`src/rtl/ee354_param_numlock_if.sv`:
```
// Button inputs and status outputs of the parametrised number lock.
// The master side drives the raw buttons; the slave side is the lock itself.
interface ee354_param_numlock_if;
  logic       U;
  logic       Z;
  logic       unlock;
  logic [2:0] state_code;
  logic [3:0] digit_idx;
  logic [3:0] fail_cnt;
  logic       locked_out;
  logic       blink;

  modport master (
    output U, Z,
    input  unlock, state_code, digit_idx, fail_cnt, locked_out, blink
  );

  modport slave (
    input  U, Z,
    output unlock, state_code, digit_idx, fail_cnt, locked_out, blink
  );
endinterface

```
`src/rtl/ee354_param_numlock.sv`:
```
// Serial-code number lock: synchronised U/Z buttons, timed OPENING, optional failure lockout.
// NUMLOCK_LOCKOUT_EN enables fail counting and the LOCKOUT state; undefined ties them off.
module ee354_param_numlock #(
  parameter int                  CODE_LEN       = 4,
  parameter logic [CODE_LEN-1:0] CODE           = 4'b1011,
  parameter int                  MAX_FAIL       = 3,
  parameter int                  OPEN_CYCLES    = 100000000,
  parameter int                  LOCKOUT_CYCLES = 500000000,
  parameter int                  BLINK_BIT      = 24
) (
  input  logic                   ClkPort,
  input  logic                   reset,
  ee354_param_numlock_if.slave   nl
);

`ifdef NUMLOCK_LOCKOUT_EN
  localparam bit LOCKOUT_EN = 1'b1;
`else
  localparam bit LOCKOUT_EN = 1'b0;
`endif

  localparam logic [3:0]  CODE_LEN_W  = 4'(CODE_LEN);
  localparam logic [3:0]  MAX_FAIL_W  = 4'(MAX_FAIL);
  localparam logic [31:0] OPEN_LAST   = 32'(OPEN_CYCLES - 1);
  localparam logic [31:0] LOCKOUT_LAST = 32'(LOCKOUT_CYCLES - 1);

  typedef enum logic [2:0] {
    IDLE     = 3'd0,
    WAIT_REL = 3'd1,
    ENTER    = 3'd2,
    OPENING  = 3'd3,
    BAD      = 3'd4,
    LOCKOUT  = 3'd5
  } state_t;

  state_t      state, state_nxt;
  logic [31:0] timer, timer_nxt;
  logic [3:0]  digit_r, digit_nxt;
  logic [3:0]  fail_r, fail_nxt, fail_inc;

  // Button synchronisers preset to 1 so a button held through reset is not a press.
  logic u_s1, u_s2, u_p;
  logic z_s1, z_s2, z_p;

  always_ff @(posedge ClkPort or posedge reset) begin
    if (reset) begin
      u_s1 <= 1'b1;
      u_s2 <= 1'b1;
      u_p  <= 1'b1;
      z_s1 <= 1'b1;
      z_s2 <= 1'b1;
      z_p  <= 1'b1;
    end else begin
      u_s1 <= nl.U;
      u_s2 <= u_s1;
      u_p  <= u_s2;
      z_s1 <= nl.Z;
      z_s2 <= z_s1;
      z_p  <= z_s2;
    end
  end

  logic u_ev, z_ev, any_press, released;
  logic exp_bit, correct;

  assign u_ev      = u_s2 & ~u_p;
  assign z_ev      = z_s2 & ~z_p;
  assign any_press = u_ev | z_ev;
  assign released  = ~u_s2 & ~z_s2;

  // Digit expected at the current position; the MSB of CODE is entered first.
  always_comb begin
    exp_bit = 1'b0;
    for (int i = 0; i < CODE_LEN; i++) begin
      if (digit_r == 4'(CODE_LEN - 1 - i))
        exp_bit = CODE[i];
    end
  end

  assign correct  = (u_ev ^ z_ev) & (u_ev ? exp_bit : ~exp_bit);
  assign fail_inc = !LOCKOUT_EN          ? 4'd0   :
                    (fail_r == MAX_FAIL_W) ? fail_r : fail_r + 4'd1;

  always_ff @(posedge ClkPort or posedge reset) begin
    if (reset) begin
      state   <= IDLE;
      timer   <= '0;
      digit_r <= '0;
      fail_r  <= '0;
    end else begin
      state   <= state_nxt;
      timer   <= timer_nxt;
      digit_r <= digit_nxt;
      fail_r  <= fail_nxt;
    end
  end

  always_comb begin
    state_nxt = state;
    digit_nxt = digit_r;
    fail_nxt  = fail_r;
    case (state)
      IDLE, ENTER: begin
        if (correct) begin
          digit_nxt = digit_r + 4'd1;
          state_nxt = WAIT_REL;
        end else if (any_press) begin
          digit_nxt = '0;
          fail_nxt  = fail_inc;
          state_nxt = BAD;
        end
      end
      WAIT_REL: begin
        if (released)
          state_nxt = (digit_r == CODE_LEN_W) ? OPENING : ENTER;
      end
      OPENING: begin
        if (timer == OPEN_LAST) begin
          state_nxt = IDLE;
          digit_nxt = '0;
          fail_nxt  = '0;
        end
      end
      BAD: begin
        if (released)
          state_nxt = (LOCKOUT_EN && fail_r == MAX_FAIL_W) ? LOCKOUT : IDLE;
      end
      LOCKOUT: begin
        if (!LOCKOUT_EN || timer == LOCKOUT_LAST) begin
          state_nxt = IDLE;
          fail_nxt  = '0;
        end
      end
      default: begin
        state_nxt = IDLE;
        digit_nxt = '0;
        fail_nxt  = '0;
      end
    endcase
    timer_nxt = (state_nxt != state) ? 32'd0 : timer + 32'd1;
  end

  always_comb begin
    nl.unlock     = (state == OPENING);
    nl.state_code = state;
    nl.digit_idx  = digit_r;
    nl.fail_cnt   = LOCKOUT_EN ? fail_r : 4'd0;
    nl.locked_out = LOCKOUT_EN && (state == LOCKOUT);
    nl.blink      = (state == OPENING) ? timer[BLINK_BIT] : 1'b0;
  end

endmodule

```
`src/flat_wrapper.sv`:
```
// flat-port wrapper written by rule: the top's interface ports become plain ports
module ee354_param_numlock_flat 
#(
  parameter int                  CODE_LEN       = 4,
  parameter logic [CODE_LEN-1:0] CODE           = 4'b1011,
  parameter int                  MAX_FAIL       = 3,
  parameter int                  OPEN_CYCLES    = 100000000,
  parameter int                  LOCKOUT_CYCLES = 500000000,
  parameter int                  BLINK_BIT      = 24
)
  (ClkPort, reset, nl_U, nl_Z, nl_unlock, nl_state_code, nl_digit_idx, nl_fail_cnt, nl_locked_out, nl_blink);
  ee354_param_numlock_if nl_i ();
  input  logic ClkPort;
  input  logic reset;
  input wire logic [$bits(nl_i.U)-1:0] nl_U;
  input wire logic [$bits(nl_i.Z)-1:0] nl_Z;
  output wire logic [$bits(nl_i.unlock)-1:0] nl_unlock;
  output wire logic [$bits(nl_i.state_code)-1:0] nl_state_code;
  output wire logic [$bits(nl_i.digit_idx)-1:0] nl_digit_idx;
  output wire logic [$bits(nl_i.fail_cnt)-1:0] nl_fail_cnt;
  output wire logic [$bits(nl_i.locked_out)-1:0] nl_locked_out;
  output wire logic [$bits(nl_i.blink)-1:0] nl_blink;
  assign nl_i.U = nl_U;
  assign nl_i.Z = nl_Z;
  assign nl_unlock = nl_i.unlock;
  assign nl_state_code = nl_i.state_code;
  assign nl_digit_idx = nl_i.digit_idx;
  assign nl_fail_cnt = nl_i.fail_cnt;
  assign nl_locked_out = nl_i.locked_out;
  assign nl_blink = nl_i.blink;
  ee354_param_numlock #(.CODE_LEN(CODE_LEN), .CODE(CODE), .MAX_FAIL(MAX_FAIL), .OPEN_CYCLES(OPEN_CYCLES), .LOCKOUT_CYCLES(LOCKOUT_CYCLES), .BLINK_BIT(BLINK_BIT)) u_core (.ClkPort(ClkPort), .reset(reset), .nl(nl_i));
endmodule
```
`config.mk`:
```
export PLATFORM = ihp-sg13g2
export DESIGN_NAME = ee354_param_numlock_flat
export DESIGN_NICKNAME = d
export VERILOG_FILES = /design/src/rtl/ee354_param_numlock_if.sv /design/src/rtl/ee354_param_numlock.sv /design/src/flat_wrapper.sv
export SDC_FILE = /design/constraint.sdc
export NUM_CORES = 1
export LEC_CHECK = 0
export BUFFER_PORTS_ARGS = -buffer_cell sg13g2_buf_1
export CORE_MARGIN = 20
export CORE_UTILIZATION = 60
export CTS_BUF_LIST = sg13g2_buf_8
export DETAILED_ROUTE_END_ITERATION = 8
export GPL_TIMING_DRIVEN = 0
export PLACE_DENSITY = 0.82
export SKIP_LAST_GASP = 1
export SYNTH_ARGS = -nofsm -noshare
export SYNTH_HDL_FRONTEND = slang
export SYNTH_SLANG_ARGS = --single-unit
```
`constraint.sdc`:
```
create_clock -name ClkPort -period 1.4 [get_ports ClkPort]
set_input_delay 0.07 -clock ClkPort [delete_from_list [all_inputs] [get_ports ClkPort]]
set_output_delay 0.07 -clock ClkPort [all_outputs]
set_load 0.03 [all_outputs]
```
==> results.cfg, run 1 <==
[critical_path]
startpoint = u_core.timer[27]
r2r_cells = 8
r2r_slack_ns = 0.02
cpPeakStageDelay_ns = 0.25
crit_family = simple AND/OR/NAND/NOR gates
crit_cells = 8
cpMostUsedCell = buf_8
critPathLaunchType = flip-flop
cp_slowest_cell = or4_1
worstReg2RegStart = u_core.timer[27]
endpoint_kind = flip-flop
required_ns = 1.45
critPathArrivalTime_ns = 1.43
critical_path_class = reg -> reg
cp_cell_sequence = nor4_2 > nand4_1 > or4_1 > a22oi_1 > buf_4 > buf_8 > buf_8 > nor2_1
cp_max_fo = 8
r2r-end = u_core.timer[28]
worstSetupEndpoint = u_core.timer[28]
cp_num_buf_inv = 3

[drt]
wl_per_cell_um = 22.9
drc = 0
via_per_inst = 6.04
routed_wl_um = 6720
wl_metal2_um = 3920
first_iter_violations = 57
metal4_length_um = 219
firstDrtPassIters = 4
drtAntennaViolNets = 0
vias = 1771
metal3WireLength_um = 2580

[clock_tree]
cts_max_level = 3
clk_latency_ns = 0.17
cts_buffers = 9
cts_buffer_depth = 2
cts_tree = done
clock-sinks = 45
root_buffer = buf_8
path_clk_slew_ns = 0.03

[outcome]
status = finished clean

[placement]
dp_hpwl_um = 4500
place_area_mm2 = 0.00437
dp.cells = 263
place_ws_ns = -0.271
port-buffer-count = 12
gp_congestion = 0.484

[global_routing]
grt_usage = 0.0614
grt_overflow = 0
grt_max_degree = 9
first_global_vias = 1759
grt_pass1_wl_um = 10500
antenna_found_initial = 0

[power]
leakagePower_nw = 138
power.share.sequential = 0.560
peakVddDrop_mv = 6.89
power_mw = 3.63
comb_power_share = 0.220
p_sw_frac = 0.228
switchingPower_mw = 0.828
p_per_area_mw_per_mm2 = 745
internal-power_mw = 2.80
clkPwrFrac = 0.221

[worst_hold_path]
hold_path.class = reg -> reg

[synth]
synth_warnings = 1
ys_seq_area_frac = 0.530
synth_flop_cell = dfrbpq_1
syn_inst = 234
netlist_area_mm2 = 0.00416
netlist_top_cells_area = dfrbpq_1, xor2_1, nor2_1
synth_top_area_cell = dfrbpq_1
yosysTopAreaCellShare = 0.530
ys_types = 31
avgSynthCellArea_um2 = 17.8
synth_seq_cells = 45
synth_most_common_cell = dfrbpq_1
synth.top_cells.by_count = dfrbpq_1, nor2_1, xor2_1, nand3_1, xnor2_1

[die]
nWellTaps = 0
dieWidth_um = 123
die-area_mm2 = 0.0152
chipHeight_um = 123
fp-row-count = 21
start_util = 0.631
pin_count = 18
core_area_mm2 = 0.00659

[timing]
finalHoldViolCount = 0
fmax_mhz = 725
hold_ws_ns = 0.193
setup_slack_ns = 0.0207
slew_violations = 0
worst_pin_slew_ns = 0.244
period_needed_ns = 1.38
setup_violations = 0
slew_headroom = 0.903
finalCritPeriodShare = 0.985
drv_fanout = 0
setup-tns-final_ns = 0
skew_ns = 0.00208
rsz0062_at_grt = yes

[cells_and_area]
syn_to_final_growth_pct = 17.1
fill_cells = 289
register_area_mm2 = 0.00223
design_area_mm2 = 0.00487
layout.cells.non_filler = 293
n_antenna_cell = 0
multi_input_area_mm2 = 0.00179
final_util = 0.738
drive_above_1_share = 0.154
nets = 296

[run]
drv_cap = 0
[worst register-to-register path: cells and delay by family, from the launching register on]
family / cells / stage delay [ns]
AOI/OAI and AO/OA: 1 / 0.09
and+or+nand+nor: 4 / 0.65
DFF: 1 / 0.22
buffers and inverters: 3 / 0.31
[cell type report]
class | instances | share of cell area
inverter | 8 | 0.00895
multi-input combinational | 169 | 0.369
clock buffer | 9 | 0.0436
clock inverter | 3 | 0.00336
tie | 5 | 0.00746
buffer | 10 | 0.0265
sequential | 45 | 0.457
timing repair buffer | 44 | 0.0839
[what timing repair did]
action,CTS,global route
setup endpoints to repair,34,30
cloned,0,0
hold buffers,2,0
pin swaps,7,9
setup buffers,10,8
hold endpoints to repair,2,0
gates resized for setup,13,17
[flip-flops by register name, indices dropped and copies added (netlist names)]
register / count
u_core.timer: 32
u_core.nl.digit_idx: 4
u_core.nl.state_code: 3
u_core.u_p: 1
u_core.u_s1: 1
u_core.u_s2: 1
u_core.z_p: 1
u_core.z_s1: 1
u_core.z_s2: 1
[worst min-delay path by stage]
stage | from | to | slack, ns | depth (start not counted)
2_1_floorplan | nl_U | u_core.u_s1 | 0.12 | 1
3_3_place_gp | nl_Z | u_core.z_s1 | 0.18 | 2
3_5_place_dp | nl_U | u_core.u_s1 | 0.18 | 2
4_1_cts | u_core.u_s1 | u_core.u_s2 | 0.19 | 0
5_1_grt | u_core.u_s1 | u_core.u_s2 | 0.19 | 0
6_report | u_core.u_s1 | u_core.u_s2 | 0.19 | 0
[cells in the final DEF, fill, tap and decap left out, types with 5 or more instances in the layout]
master / Yosys / final
nand3_1: 16 / 16
xor2_1: 20 / 20
nand4_1: 11 / 11
dfrbpq_1: 45 / 33
nand2_1: 10 / 9
and2_1: 10 / 10
xnor2_1: 13 / 13
buf_1: 7 / 39
tielo: 1 / 5
nor2_1: 36 / 36
dfrbpq_2: 0 / 12
nor2b_1: 6 / 6
inv_1: 8 / 11
buf_8: 3 / 15
[power by group through the flow]
| stage | Combinational (mW) | Sequential [mW] | Clock (mW) |
|---|---|---|---|
| after floorplan | 0.447 | 2.08 | 0 |
| after global placement | 0.628 | 2.03 | 0 |
| after detailed placement | 0.681 | 2.04 | 0 |
| after CTS | 0.744 | 2.02 | 0.811 |
| after global routing | 0.864 | 2.05 | 0.853 |
| final | 0.796 | 2.03 | 0.800 |
[metal layers]
metal,global-route usage,part of all wire,up-vias
Metal1,-,-,938
Metal2,0.171,0.58,798
Metal3,0.0853,0.38,35
Metal4,0,0.033,0
Metal5,0,0,-
[kinds of logic (layout without fill, tap and decap cells)]
logic type | after synthesis | count (layout) | share of synthesized area
AOI/OAI and AO/OA | 13 | 13 | 0.0340
buffers and inverters | 19 | 74 | 0.0432
DFF | 45 | 45 | 0.530
and+or+nand+nor | 123 | 123 | 0.275
xor gates and xnor gates | 33 | 33 | 0.115
other | 1 | 5 | 0.00175
No activity file was read; power rests on OpenSTA's default activity.
==> run 2: changes to the inputs <==
--- a/config.mk
+++ b/config.mk
@@ -7,2 +7,3 @@
 export LEC_CHECK = 0
+export ABC_CLOCK_PERIOD_IN_PS = 1400
 export BUFFER_PORTS_ARGS = -buffer_cell sg13g2_buf_1
==> constraint.sdc (replaced) <==
create_clock -name ClkPort -period 1.4 [get_ports ClkPort]
set_input_delay 0.21 -clock ClkPort [delete_from_list [all_inputs] [get_ports ClkPort]]
set_output_delay 0.21 -clock ClkPort [all_outputs]
set_load 0.03 [all_outputs]
==> results.cfg, run 2 (synthesis results as in run 1) <==
[drt]
via_per_inst = 6.07
wl_per_cell_um = 23.0
drtAntennaViolNets = 0
firstDrtPassIters = 4
drc = 0
vias = 1767
first_iter_violations = 62
routed_wl_um = 6700

[clock_tree]
cts_max_level = 3
cts_buffers = 9
holdBufCountCts = 0
cts_buffer_depth = 2
root_buffer = buf_8
clk_latency_ns = 0.17
path_clk_slew_ns = 0.03
cts_tree = done
clock-sinks = 45

[critical_path]
cp_max_fo = 8
critPathArrivalTime_ns = 1.43
endpoint_kind = flip-flop
critPathLaunchType = flip-flop
critical_path_class = reg -> reg
required_ns = 1.45

[timing]
period_needed_ns = 1.38
rsz0062_at_grt = yes
slew_headroom = 0.903
finalHoldViolCount = 0
hold_ws_ns = 0.143
drv_fanout = 0
fmax_mhz = 724
skew_ns = 0.00209
slew_violations = 0
setup_violations = 0
worst_pin_slew_ns = 0.243
finalCritPeriodShare = 0.986
setup-tns-final_ns = 0
setup_slack_ns = 0.0189

[global_routing]
grt_usage = 0.0611
first_global_vias = 1747
grt_pass1_wl_um = 10400
grt_max_degree = 9
grt_overflow = 0
antenna_found_initial = 0

[cells_and_area]
design_area_mm2 = 0.00483
largest_reg_flops = 32
fill_cells = 291
layout_common_cells = buf_1, nor2_1, dfrbpq_1
max_flop_register = u_core.timer
drive_above_1_share = 0.155
nets = 294
multi_input_area_mm2 = 0.00179
layout_commonest_cell = buf_1
layout.cells.non_filler = 291
syn_to_final_growth_pct = 16.3
n_antenna_cell = 0
register_area_mm2 = 0.00223
final_util = 0.733

[placement]
port-buffer-count = 12
dp_hpwl_um = 4500
dp.cells = 263
place_area_mm2 = 0.00437
gp_congestion = 0.484
place_ws_ns = -0.271

[die]
dieWidth_um = 123
core_area_mm2 = 0.00659
pin_count = 18
fp-row-count = 21
start_util = 0.631
die-area_mm2 = 0.0152
nWellTaps = 0
chipHeight_um = 123

[run]
drv_cap = 0

[outcome]
status = finished clean

[power]
p_per_area_mw_per_mm2 = 749
power_mw = 3.62
peakVddDrop_mv = 6.89
leakagePower_nw = 139

[worst_hold_path]
hold_path.class = in -> reg
run 2: cell types whose count changed in the layout (fill, tap and decap cells not counted):
cell           change
dlygate4sd3_1      -2
run 2: where the power goes:
group | total, mW | switching, mW | internal (mW)
combinational | 0.792 | 0.397 | 0.396
sequential | 2.03 | 0.110 | 1.92
clock | 0.800 | 0.321 | 0.478
total | 3.62 | 0.827 | 2.79
run 2: final cells by class:
cell class	count	area share
tie cells	5	0.00751
inverters	8	0.00901
clock inverters	3	0.00338
clock buffers	9	0.0439
plain buffers	10	0.0267
repair buffers	42	0.0777
multi-input cells	169	0.371
flip-flops and latches	45	0.461
run 2: repair_timing:
action                                  4_1_cts  5_1_grt
setup buffers                                10        8
resized for setup                            13       17
pin swaps                                     7        9
endpoints found under the setup margin       34       30
run 2: routing by layer:
metal | vias to the layer above | wire (µm) | global-route usage | part of all wire
Metal2 | 794 | 3860 | 0.170 | 0.58
Metal4 | 0 | 245 | 0 | 0.037
Metal1 | 934 | - | - | -
Metal3 | 39 | 2590 | 0.0853 | 0.39
Metal5 | - | 0 | 0 | 0
run 2: path summary, 6_finish.rpt:
check	start	to	slack, ns	cells past startpoint
setup / recovery	u_core.timer[27]	u_core.timer[28]	0.02	8
min in group asynchronous	reset	u_core.timer[31]	0.38	3
setup reg to reg	u_core.timer[27]	u_core.timer[28]	0.02	8
hold reg to reg	u_core.u_s1	u_core.u_s2	0.19	0
max in group asynchronous	reset	u_core.timer[4]	0.45	5
hold / removal	nl_U	u_core.u_s1	0.14	2
run 2: critical path, stage by stage (launching register included):
cell and delay, ns:
dfrbpq_1 0.22, nor4_2 0.14, nand4_1 0.21, or4_1 0.25, a22oi_1 0.09, buf_4 0.14
buf_8 0.08, buf_8 0.08, nor2_1 0.04
==> run 3: changes to the inputs <==
- PLACE_DENSITY: 0.82 -> 0.79
==> results.cfg, run 3 (synthesis results as in run 1) <==
[outcome]
status = finished clean

[die]
core_area_mm2 = 0.00659
die-area_mm2 = 0.0152
chipHeight_um = 123
nWellTaps = 0
dieWidth_um = 123
pin_count = 18
fp-row-count = 21
start_util = 0.631

[timing]
rsz0062_at_grt = yes
setup-tns-final_ns = 0
finalCritPeriodShare = 0.967
finalHoldViolCount = 0
worst_pin_slew_ns = 0.228
drv_fanout = 0
setup_violations = 0
period_needed_ns = 1.35
skew_ns = 0.00267
slew_violations = 0
fmax_mhz = 739
slew_headroom = 0.909

[global_routing]
first_global_vias = 1749
grt_max_degree = 9
grt_pass1_wl_um = 10400
grt_usage = 0.0606
grt_overflow = 0
antenna_found_initial = 0

[drt]
wl_per_cell_um = 23.1
first_iter_violations = 97
vias = 1798
via_per_inst = 6.09
firstDrtPassIters = 4
routed_wl_um = 6810
drc = 0
drtAntennaViolNets = 0

[power]
power.share.sequential = 0.530
comb_power_share = 0.262
clkPwrFrac = 0.208
internal-power_mw = 2.94
p_sw_frac = 0.229
peakVddDrop_mv = 7.20
leakagePower_nw = 136
p_per_area_mw_per_mm2 = 763
switchingPower_mw = 0.873

[clock_tree]
cts_tree = done
cts_max_level = 3
path_clk_slew_ns = 0.03
clk_latency_ns = 0.17
holdBufCountCts = 0
cts_buffers = 9
root_buffer = buf_8
clock-sinks = 45
cts_buffer_depth = 2

[critical_path]
crit_family = simple AND/OR/NAND/NOR gates
required_ns = 1.45
critPathArrivalTime_ns = 1.41
cp_max_fo = 8
endpoint_kind = flip-flop
cp_cell_sequence = nand4_1 > or2_1 > or4_1 > a22oi_1 > buf_4 > buf_8 > buf_16 > nor2_1
critPathLaunchType = flip-flop
cpPeakStageDelay_ns = 0.24
critical_path_class = reg -> reg
cp_num_buf_inv = 3
cp_slowest_cell = or4_1

[cells_and_area]
max_flop_register = u_core.timer
largest_reg_flops = 32
n_antenna_cell = 0
syn_to_final_growth_pct = 20.2
nets = 298
layout.cells.non_filler = 295
drive_above_1_share = 0.214
layout_commonest_cell = buf_1
design_area_mm2 = 0.00500
layout_common_cells = buf_1, dfrbpq_1, nor2_1

[placement]
gp_congestion = 0.507
place_area_mm2 = 0.00437
dp.cells = 263
dp_hpwl_um = 4390
port-buffer-count = 12

[worst_hold_path]
hold_path.class = in -> reg

[run]
drv_cap = 0
-- run 3: cell types whose count changed in the layout (fill, tap and decap cells not counted), sizes merged --
| cell | change |
|---|---|
| buf | +4 |
-- run 3: what timing repair did --
| action | CTS | global route |
|---|---|---|
| setup buffers | 10 | 11 |
| resized for setup | 8 | 38 |
| pin swaps | 6 | 22 |
| endpoints found under the setup margin | 36 | 35 |
-- run 3: worst paths after layout --
check / startpoint / end / slack, ns / cells after the start
max: u_core.timer[5] / u_core.timer[12] / 0.05 / 8
min: nl_Z / u_core.z_s1 / 0.14 / 2
max reg2reg: u_core.timer[5] / u_core.timer[12] / 0.05 / 8
min reg2reg: u_core.z_s1 / u_core.z_s2 / 0.19 / 0
max in group asynchronous: reset / u_core.nl.digit_idx[1] / 0.70 / 4
min in group asynchronous: reset / u_core.timer[2] / 0.39 / 3
-- run 3: power by group through the flow --
stage	clock (mW)	sequential [mW]	combinational (mW)
after floorplan	0	2.08	0.447
after global placement	0	2.03	0.630
after detailed placement	0	2.03	0.675
after CTS	0.809	2.02	0.706
after global routing	0.847	2.04	1.06
final	0.794	2.02	0.997
-- run 3: worst reg2reg max path: stages, from the launching register on --
cell and delay [ns]:
dfrbpq_2 0.20, nand4_1 0.18, or2_1 0.18, or4_1 0.24, a22oi_1 0.10, buf_4 0.14, buf_8 0.09, buf_16 0.07
nor2_1 0.04
-- run 3: final cells by class --
cell class | count | area [µm²]
buffer | 10 | 129
inverter | 8 | 43.5
timing repair buffer | 46 | 483
sequential | 45 | 2230
fill | 270 | 1600
multi-input combinational | 169 | 1850
clock inverter | 3 | 16.3
clock buffer | 9 | 212
tie | 5 | 36.3
-- run 3: metal layers --
metal	vias to the layer above	global-route usage	part of all wire	routed length [µm]
Metal1	942	-	-	-
Metal2	805	0.157	0.56	3790
Metal3	51	0.0903	0.41	2760
Metal4	0	0.00431	0.038	261
Metal5	-	0	0	0
-- run 3: metrics by stage --
step	setup slack, ns	utilization	total power [mW]	hold slack, ns
floorplan	0.117	-	2.52	0.184
global placement	-0.153	0.648	2.66	0.184
detailed placement	-0.281	0.663	2.70	0.186
CTS	0.00621	0.712	3.53	0.133
global route	-0.0433	0.758	3.94	0.128
finish	0.0467	0.758	3.81	0.141
